`src/rtl/clock_set_ctrl_if.sv`:
```
// Front-panel bus between the button pins / prescaler and the set-mode controller.
interface clock_set_ctrl_if;
  logic       tick_1hz;
  logic       btn_mode;
  logic       btn_up;
  logic       btn_down;
  logic       run_en;
  logic [5:0] field_sel;
  logic [5:0] incr;
  logic [5:0] dcr;
  logic       blink;

  // Stimulus side: drives ticks and raw buttons, observes controller outputs.
  modport master (
    output tick_1hz, btn_mode, btn_up, btn_down,
    input  run_en, field_sel, incr, dcr, blink
  );

  // Controller side.
  modport slave (
    input  tick_1hz, btn_mode, btn_up, btn_down,
    output run_en, field_sel, incr, dcr, blink
  );
endinterface

```
`src/rtl/clock_set_ctrl.sv`:
```
// Set-mode controller for the century clock: button sync/debounce, RUN/SET field
// FSM, per-field incr/dcr pulses with auto-repeat, idle timeout and blink control.
module clock_set_ctrl #(
  parameter int DEB_CYCLES = 250000,
  parameter int REP_DLY    = 25000000,
  parameter int REP_PER    = 5000000,
  parameter int TIMEOUT_S  = 10
) (
  input  logic             clk,
  input  logic             rst_n,
  clock_set_ctrl_if.slave  bus
);

  localparam int DW = $clog2(DEB_CYCLES + 1);
  localparam int RW = $clog2(REP_DLY + REP_PER + 1);
  localparam int TW = $clog2(TIMEOUT_S + 2);

  typedef enum logic [2:0] {
    RUN = 3'd0, S_SEC = 3'd1, S_MIN = 3'd2, S_HOUR = 3'd3,
    S_DAY = 3'd4, S_MONTH = 3'd5, S_YEAR = 3'd6
  } state_e;

  // Button index: 0 = mode, 1 = up, 2 = down.
  logic [2:0]    raw, sync1_q, sync2_q, deb_q, deb_prev_q, ev;
  logic [DW-1:0] deb_cnt_q [3];

  state_e        state_q, state_d;
  logic [RW-1:0] rep_cnt_q;
  logic          rep_act_q, rep_dn_q, rep_first_q;
  logic [TW-1:0] idle_q;
  logic          run_en_q, blink_q;
  logic [5:0]    field_sel_q, incr_q, dcr_q;

  logic mode_ev, up_ev, dn_ev, timeout, hold;
  logic sel_hi, oth_hi, held_ok, rep_due, rep_fire, new_up, new_dn, fire_up, fire_dn;

  function automatic logic [5:0] fsel(input state_e s);
    case (s)
      S_SEC:   fsel = 6'b000001;
      S_MIN:   fsel = 6'b000010;
      S_HOUR:  fsel = 6'b000100;
      S_DAY:   fsel = 6'b001000;
      S_MONTH: fsel = 6'b010000;
      S_YEAR:  fsel = 6'b100000;
      default: fsel = 6'b000000;
    endcase
  endfunction

  assign raw = {bus.btn_down, bus.btn_up, bus.btn_mode};

  // Two-flop synchronisers, then a debounce counter per button; the counter only
  // runs while the synced sample disagrees with the current debounced level.
  always_ff @(posedge clk or negedge rst_n) begin
    if (!rst_n) begin
      sync1_q    <= '0;
      sync2_q    <= '0;
      deb_q      <= '0;
      deb_prev_q <= '0;
      for (int b = 0; b < 3; b++) deb_cnt_q[b] <= '0;
    end else begin
      sync1_q    <= raw;
      sync2_q    <= sync1_q;
      deb_prev_q <= deb_q;
      for (int b = 0; b < 3; b++) begin
        if (sync2_q[b] == deb_q[b]) begin
          deb_cnt_q[b] <= '0;
        end else if (deb_cnt_q[b] == DW'(DEB_CYCLES - 1)) begin
          deb_q[b]     <= sync2_q[b];
          deb_cnt_q[b] <= '0;
        end else begin
          deb_cnt_q[b] <= deb_cnt_q[b] + 1'b1;
        end
      end
    end
  end

  // Press events, next state and pulse decisions.
  always_comb begin
    ev      = deb_q & ~deb_prev_q;
    mode_ev = ev[0];
    // A press with the opposite button already down counts as "both held": ignored.
    up_ev   = ev[1] & ~deb_q[2];
    dn_ev   = ev[2] & ~deb_q[1];
    timeout = (TIMEOUT_S != 0) && (idle_q == TW'(TIMEOUT_S));

    state_d = state_q;
    case (state_q)
      RUN:                                   state_d = mode_ev ? S_SEC : RUN;
      S_SEC, S_MIN, S_HOUR, S_DAY, S_MONTH:  state_d = mode_ev ? state_e'(state_q + 3'd1)
                                                     : (timeout ? RUN : state_q);
      S_YEAR:                                state_d = (mode_ev || timeout) ? RUN : S_YEAR;
      default:                               state_d = RUN;
    endcase

    // Pulses only while sitting in a set state that is not about to change.
    hold     = (state_q != RUN) && (state_d == state_q);
    sel_hi   = rep_dn_q ? deb_q[2] : deb_q[1];
    oth_hi   = rep_dn_q ? deb_q[1] : deb_q[2];
    held_ok  = sel_hi & ~oth_hi;
    rep_due  = rep_first_q ? (rep_cnt_q == RW'(REP_DLY - 1)) : (rep_cnt_q == RW'(REP_PER - 1));
    rep_fire = hold & rep_act_q & held_ok & rep_due;
    new_up   = hold & up_ev;
    new_dn   = hold & dn_ev;
    fire_up  = new_up | (rep_fire & ~rep_dn_q);
    fire_dn  = new_dn | (rep_fire & rep_dn_q);
  end

  // FSM state, auto-repeat tracker, idle timer and registered outputs.
  always_ff @(posedge clk or negedge rst_n) begin
    if (!rst_n) begin
      state_q     <= RUN;
      rep_cnt_q   <= '0;
      rep_act_q   <= 1'b0;
      rep_dn_q    <= 1'b0;
      rep_first_q <= 1'b0;
      idle_q      <= '0;
      run_en_q    <= 1'b1;
      field_sel_q <= '0;
      incr_q      <= '0;
      dcr_q       <= '0;
      blink_q     <= 1'b0;
    end else begin
      state_q     <= state_d;
      run_en_q    <= (state_d == RUN);
      field_sel_q <= fsel(state_d);
      incr_q      <= fire_up ? fsel(state_q) : 6'b0;
      dcr_q       <= fire_dn ? fsel(state_q) : 6'b0;

      // Repeat only continues from a fresh press; field change or both-held kills it.
      if (!hold) begin
        rep_act_q <= 1'b0;
        rep_cnt_q <= '0;
      end else if (new_up || new_dn) begin
        rep_act_q   <= 1'b1;
        rep_dn_q    <= new_dn;
        rep_first_q <= 1'b1;
        rep_cnt_q   <= '0;
      end else if (rep_act_q && held_ok) begin
        if (rep_fire) begin
          rep_first_q <= 1'b0;
          rep_cnt_q   <= '0;
        end else begin
          rep_cnt_q <= rep_cnt_q + 1'b1;
        end
      end else begin
        rep_act_q <= 1'b0;
        rep_cnt_q <= '0;
      end

      // Any press clears the idle timer ahead of a coincident tick.
      if (state_d == RUN || (|ev))  idle_q <= '0;
      else if (bus.tick_1hz)        idle_q <= idle_q + 1'b1;

      if (state_d == RUN)                 blink_q <= 1'b0;
      else if (state_d != state_q)        blink_q <= 1'b1;
      else if ((|incr_q) || (|dcr_q))     blink_q <= 1'b1;
      else if (bus.tick_1hz)              blink_q <= ~blink_q;
    end
  end

  assign bus.run_en    = run_en_q;
  assign bus.field_sel = field_sel_q;
  assign bus.incr      = incr_q;
  assign bus.dcr       = dcr_q;
  assign bus.blink     = blink_q;

endmodule

```
`src/flat_wrapper.sv`:
```
// flat-port wrapper written by rule: the top's interface ports become plain ports
module clock_set_ctrl_flat 
#(
  parameter int DEB_CYCLES = 250000,
  parameter int REP_DLY    = 25000000,
  parameter int REP_PER    = 5000000,
  parameter int TIMEOUT_S  = 10
)
  (clk, rst_n, bus_tick_1hz, bus_btn_mode, bus_btn_up, bus_btn_down, bus_run_en, bus_field_sel, bus_incr, bus_dcr, bus_blink);
  clock_set_ctrl_if bus_i ();
  input  logic clk;
  input  logic rst_n;
  input wire logic [$bits(bus_i.tick_1hz)-1:0] bus_tick_1hz;
  input wire logic [$bits(bus_i.btn_mode)-1:0] bus_btn_mode;
  input wire logic [$bits(bus_i.btn_up)-1:0] bus_btn_up;
  input wire logic [$bits(bus_i.btn_down)-1:0] bus_btn_down;
  output wire logic [$bits(bus_i.run_en)-1:0] bus_run_en;
  output wire logic [$bits(bus_i.field_sel)-1:0] bus_field_sel;
  output wire logic [$bits(bus_i.incr)-1:0] bus_incr;
  output wire logic [$bits(bus_i.dcr)-1:0] bus_dcr;
  output wire logic [$bits(bus_i.blink)-1:0] bus_blink;
  assign bus_i.tick_1hz = bus_tick_1hz;
  assign bus_i.btn_mode = bus_btn_mode;
  assign bus_i.btn_up = bus_btn_up;
  assign bus_i.btn_down = bus_btn_down;
  assign bus_run_en = bus_i.run_en;
  assign bus_field_sel = bus_i.field_sel;
  assign bus_incr = bus_i.incr;
  assign bus_dcr = bus_i.dcr;
  assign bus_blink = bus_i.blink;
  clock_set_ctrl #(.DEB_CYCLES(DEB_CYCLES), .REP_DLY(REP_DLY), .REP_PER(REP_PER), .TIMEOUT_S(TIMEOUT_S)) u_core (.clk(clk), .rst_n(rst_n), .bus(bus_i));
endmodule
```
`config.mk`:
```
export PLATFORM = ihp-sg13g2
export DESIGN_NAME = clock_set_ctrl_flat
export DESIGN_NICKNAME = d
export VERILOG_FILES = /design/src/rtl/clock_set_ctrl_if.sv /design/src/rtl/clock_set_ctrl.sv /design/src/flat_wrapper.sv
export SDC_FILE = /design/constraint.sdc
export NUM_CORES = 1
export LEC_CHECK = 0
export BUFFER_PORTS_ARGS = -buffer_cell sg13g2_buf_2
export CAP_MARGIN = 10
export CORE_ASPECT_RATIO = 1.5
export CORE_MARGIN = 20
export CORE_UTILIZATION = 60
export DETAILED_ROUTE_END_ITERATION = 6
export PLACE_DENSITY_LB_ADDON = 0.15
export SLEW_MARGIN = 15
export SYNTH_ARGS = -nofsm -noshare
export SYNTH_HDL_FRONTEND = slang
export SYNTH_SLANG_ARGS = --single-unit
export TNS_END_PERCENT = 5
```
`constraint.sdc`:
```
create_clock -name clk -period 2.2 [get_ports clk]
set_input_delay 0.11 -clock clk [delete_from_list [all_inputs] [get_ports clk]]
set_output_delay 0.11 -clock clk [all_outputs]
set_load 0.05 [all_outputs]
```
---- After elaboration in Yosys (flattened, before gate mapping) ----
Index checks and enable logic that the tools add are counted.
operators by class
  $add $sub $neg .......................... 6
  eq/ne operators ......................... 24
  muxes and demuxes ....................... 34
  bitwise logic cells ..................... 22
  reduce and logical (&&, ||, !) cells .... 22
operators with widths
  operator                                                           number
  18-bit 2-to-1 mux                                                  6
  25-bit 2-to-1 mux                                                  4
  6-bit case mux with 6 select lines                                 2
  18-bit by 1-bit adder with 18-bit output, second input constant    3
  18-bit == test, second input constant                              3
  25-bit by 1-bit adder with 25-bit output, second input constant    1
  25-bit by 23-bit == test with 1-bit output, second input constant  1
  25-bit == test, second input constant                              1
  3-bit == test, second input constant                               6
  1-bit 2-to-1 mux                                                   14
  3-bit by 2-bit == test with 1-bit output, second input constant    4
  6-bit 2-to-1 mux                                                   2
  6-bit OR reduction                                                 2
  1-bit AND                                                          10
  3-bit 2-to-1 mux                                                   3
  3-bit case mux with 3 select lines                                 1
  4-bit 2-to-1 mux                                                   2
  1-bit NOT                                                          8
  2-bit AND reduction                                                4
  3-bit by 1-bit == test with 1-bit output, second input constant    2
  3-bit logical NOT                                                  2
  2-bit nonzero test                                                 3
  5-bit OR reduction                                                 1
  4-bit by 1-bit adder with 4-bit output, second input constant      1
  other kinds (15)                                                   22
word-level totals
  bits in registers ....................... 121
  bits of input ports ..................... 6
  output and inout bits ................... 20
  logic and storage cells ................. 128

---- Logic depth before layout (Yosys ltp) ----
  depth in word-level cells ............... 14
  mapped depth ............................ 8
  gate-level depth less buffers ........... 5

---- Worst setup path before layout ----
Ideal clock, no wire load.
  path type ............................... register -> register
  from .................................... register u_core.rep_cnt_q[0]
  to ...................................... register u_core.rep_cnt_q[24]
  setup time .............................. 0.127 ns
  arrival ................................. 1.109 ns
  data required time ...................... 2.073 ns
  setup slack ............................. 0.964 ns
  stages on the path, launching flop included .. 8
  buffers on the path ..................... 2
  clock period less this slack ............ 1.236 ns
  path through ............................ dfrbpq_1 buf_8 nand4_1 buf_1 nor4_2 nand4_1 xor2_1 nor3_2
between the ends
  longest elaborated chain between the ends .. 7
  elaborated cells between the ends (all ways) .. 9
  classes of those cells .................. 1 x add/sub; 2 x eq/ne; 5 x mux; 1 x bitwise
ends and longest elaborated chain
  what                                                                                              RTL line               text
  from (decl)                                                                                       clock_set_ctrl.sv:28   logic [RW-1:0] rep_cnt_q;
  from (signal assigned)                                                                            clock_set_ctrl.sv:143  rep_cnt_q <= rep_cnt_q + 1'b1;
  parallel branches: the longest is 3 deep, another holds 25-bit by 1-bit adder with 25-bit output  -
  25-bit 2-to-1 mux (*)                                                                             clock_set_ctrl.sv:139  if (rep_fire) begin
  25-bit 2-to-1 mux (*)                                                                             clock_set_ctrl.sv:138  end else if (rep_act_q && held_ok) begin
  25-bit 2-to-1 mux (*)                                                                             clock_set_ctrl.sv:133  end else if (new_up || new_dn) begin
  25-bit 2-to-1 mux (*)                                                                             clock_set_ctrl.sv:130  if (!hold) begin
Every way passes the cells marked *.
A chain may end at the register's enable or synchronous reset.

---- Final worst setup path ----
  from .................................... register u_core.rep_cnt_q[0]
  to ...................................... register u_core.dcr_q[4], in the netlist u_core.bus.dcr[4]
between the ends
  longest elaborated chain between the ends .. 6
  elaborated cells between the ends (all ways) .. 7
  classes of those cells .................. 2 x eq/ne; 2 x mux; 3 x bitwise
ends and longest elaborated chain
  what                                                                                 RTL line               text
  25-bit by 23-bit == test with 1-bit output / 25-bit == test (equally long branches)  clock_set_ctrl.sv:100  rep_due = rep_first_q ? (rep_cnt_q == RW'(REP_DLY - 1)) : (rep_cnt_q == RW'(REP_PER - 1));
  1-bit 2-to-1 mux (*)                                                                 clock_set_ctrl.sv:100
  1-bit AND (*)                                                                        clock_set_ctrl.sv:101  rep_fire = hold & rep_act_q & held_ok & rep_due;
  1-bit AND (*)                                                                        clock_set_ctrl.sv:105  fire_dn = new_dn | (rep_fire & rep_dn_q);
  1-bit bitwise OR (*)                                                                 clock_set_ctrl.sv:105
  6-bit 2-to-1 mux (*)                                                                 clock_set_ctrl.sv:127  dcr_q <= fire_dn ? fsel(state_q) : 6'b0;
  to (signal assigned)                                                                 clock_set_ctrl.sv:127
  to (decl)                                                                            clock_set_ctrl.sv:32   logic [5:0] field_sel_q, incr_q, dcr_q;
Every way passes the cells marked *; elsewhere a longest branch is shown, timed or not.

==> reports/metrics.yaml <==
outcome:
  run_status: "complete, but fails checks"
  violations: "max-fanout violations"
final_layout:
  num_antenna_cells: 0
  nets: 656
  share_of_final_layout_standard_cells_stronger_than_drive_strength_1: 0.131
  postLayoutCoreUtil: 0.717
  flow.area_growth_from_synthesis_pct: 16.6
  nFillCells: 751
detailed_routing:
  first_pass_iters: 4
  postRouteAntennaNets: 0
  dr_total_vias: 4092
  routed_wire_length_per_instance_um: 23.7
  number_of_drc_violations_after_detailed_routing: 0
  drt-initial-drc-count: 227
  drt-total-wl_um: 15500
  sum_of_metal3_wire_segment_lengths_after_detailed_routing_um: 5710
  wirelength_metal2_um: 9420
  length_of_routed_metal4_wiring_um: 358
  vias_per_cell: 6.25
timing:
  final_hold_viol_count: 0
  tightest_slew_ns: 0.406
  finalSetupViolCount: 0
  grt_setup_unrepaired: "no"
  slew_viol_final: 0
  tns_ns: 0
  number_of_max_fanout_violations_in_the_final_report: 1
  worst_clock_skew_ns: 0.0136
  max_freq_mhz: 651
  period_minus_slack_ns: 1.54
  relative_slew_slack: 0.838
  period_share: 0.699
logic_synthesis:
  yosysMostFrequentCell: "sg13g2_dfrbpq_1"
  synth_warnings: 1
  proportion_of_netlist_area_held_by_the_largest_area_contributor: 0.565
  post-synth-top-area-cell: "sg13g2_dfrbpq_1"
  synth-seq-cells: 121
  synth_area_per_cell_um2: 18.4
  synth_flop_cell: "sg13g2_dfrbpq_1"
  post_synth_num_cell_types: 32
  syn_area_um2: 10500
  instance_count_of_the_mapped_netlist: 571
  synth.area.top_cells: "sg13g2_dfrbpq_1 (56%), sg13g2_xor2_1 (6.8%), sg13g2_nor2_1 (6.2%)"
  synth_fp_nets: 577
  netlist_top_cells_count: "sg13g2_dfrbpq_1 (121), sg13g2_nor2_1 (90), sg13g2_xor2_1 (49), sg13g2_nand2_1 (37), sg13g2_xnor2_1 (33)"
  seq_area_frac_synth: 0.565
setup_path:
  timing_worst_setup_path_type: "reg -> reg"
  cp-startpoint: "u_core.rep_cnt_q[0]"
  ff2ff_setup_slack_ns: 0.66
  critical_path.max_fanout: 6
  critPathMostFrequentCell: "sg13g2_nand4_1"
  path_cells: "nand4_1 > or2_1 > nor3_1 > nand4_1 > a21oi_1"
  crit_slowest_cell: "sg13g2_nand4_1"
  critPathArrivalTime_ns: 1.77
  critical_path_buf_inv_count: 0
  critPathTopFamily: "simple AND/OR/NAND/NOR gates"
  crit_path_max_incr_delay_ns: 0.38
  setup.worst_path.start_class: "flip-flop"
  r2r-start: "u_core.rep_cnt_q[0]"
  worstPathRequired_ns: 2.43
  critPathCaptureType: "flip-flop"
clocking:
  cts_hold_repair_buffers: 4
  clk_root_buffer_cell: "sg13g2_buf_8"
  worst_skew_pair.late_latency_ns: 0.37
  cts-root-to-sink-buffers: 3
  cts_resized: 0
  number_of_post_cts_setup_repair_buffers: 0
  cts.htree.levels: 5
  cts_buffers: 49
  tritoncts: "built"
  clock_sinks: 121
  cts.clk_slew.worst_paths_ns: 0.02
global_routing:
  grt_pass1_vias: 4254
  pin_count_of_the_biggest_net_entering_global_routing: 17
  gr-total-overflow: 0
  globalRouteTotalUtil: 0.0749
  grt_antenna_before_repair: 0
  grt_first_pass_wirelength_um: 26200
die:
  initial_standard_cell_utilization_of_the_core: 0.615
  coreArea_um2: 17100
  dieWidth_um: 148
  design.portCount: 26
  cell_row_count: 42
  dieArea_um2: 29900
  tap-cell-count: 0
  die_y_um: 202
power_and_ir_drop:
  power.leakage_nw: 385
  p_per_area_nw_per_um2: 496
  report.power.total_mw: 6.07
  irDropWorstVdd_v: 0.00606
hold_path:
  hold_class: "in -> async"
run:
  drv.max_cap_violation_count: 0
placement:
  hpwl_um: 10800
  io_buffer_count: 25
  place.gp.congestion: 0.503
## placed cells by master (no fill, tap or decap), drive strengths merged
cell type    netlist  routed
or2                7       7
or4                5       5
buf               35     108
a21o               4       4
a22oi              4       4
inv               20      27
nand3b             3       3
nand4             28      28
nand3             25      25
nor3              21      21
xor2              49      49
nand2b            11      11
nor4              17      17
xnor2             33      33
a21oi             20      20
or3                1       1
nor2b              8       8
and2               9       9
dlygate4sd3        0       4
and4               7       7
dfrbpq           121     121
mux2               3       3
and3               2       2
nor2              90      90
a221oi             1       1
o21ai              9       9
nand2             38      38
## worst reg2reg max path, stage delays in order, from the launching register on
cell,delay [ns]
sg13g2_dfrbpq_1,0.23
sg13g2_nand4_1,0.26
sg13g2_or2_1,0.19
sg13g2_nor3_1,0.19
sg13g2_nand4_1,0.38
sg13g2_a21oi_1,0.14
## area by class of cell
class / count / area [µm²] / area share
Multi-Input combinational cell: 395 / 4110 / 0.336
Inverter: 20 / 109 / 0.00890
Timing Repair Buffer: 63 / 548 / 0.0448
Clock buffer: 49 / 1500 / 0.123
Clock inverter: 7 / 38.1 / 0.00311
Sequential cell: 121 / 5930 / 0.484
## flip-flops by register name, indices dropped and copies added (netlist names), 3 cells and up
name,flops
u_core.bus.field_sel,6
u_core.idle_q,4
u_core.bus.dcr,6
u_core.sync2_q,3
u_core.state_q,3
u_core.deb_prev_q,3
u_core.rep_cnt_q,25
u_core.bus.incr,6
u_core.sync1_q,3
u_core.deb_cnt_q,54
u_core.deb_q,3
## per-stage QoR
step / cells / setup WS, ns / hold slack [ns] / cell area (µm²)
after detailed placement: 595 / 0.673 / 0.185 / 10600
after global placement: 595 / 0.740 / 0.185 / 10600
after CTS: 655 / 0.660 / 0.120 / 12200
final: 655 / 0.663 / 0.121 / 12200
after global routing: 655 / 0.488 / 0.104 / 12200
after floorplan: 571 / 0.964 / 0.142 / 10500
## power breakdown
group / switching, mW / internal, mW
Combinational: 0.0453 / 0.0216
Sequential: 0.0108 / 3.00
Clock: 0.835 / 2.16
## worst paths after layout
| path | to | depth (start not counted) |
|---|---|---|
| setup reg to reg | u_core.bus.dcr[4] | 5 |
| hold reg to reg | u_core.sync2_q[0] | 0 |
| setup / recovery | u_core.bus.dcr[4] | 5 |
| hold / removal | u_core.deb_cnt_q[7] | 2 |
| max in group asynchronous | u_core.rep_cnt_q[10] | 4 |
| min in group clk | u_core.sync2_q[0] | 0 |
## cell families after synthesis
| logic type | share of synthesized area |
|---|---|
| multiplexers | 0.00519 |
| AO/OA/AOI/OAI | 0.0354 |
| XOR/XNOR | 0.113 |
| buffers and inverters | 0.0437 |
| AND/OR/NAND/NOR | 0.238 |
| flip-flops | 0.565 |
## metal layers
metal,vias to the layer above,global-route usage,share of wire
Metal5,-,0,0
Metal4,0,0,0.023
Metal3,53,0.100,0.37
Metal2,1846,0.212,0.61
Metal1,2193,-,-
Power figures use the tool's default switching activity.
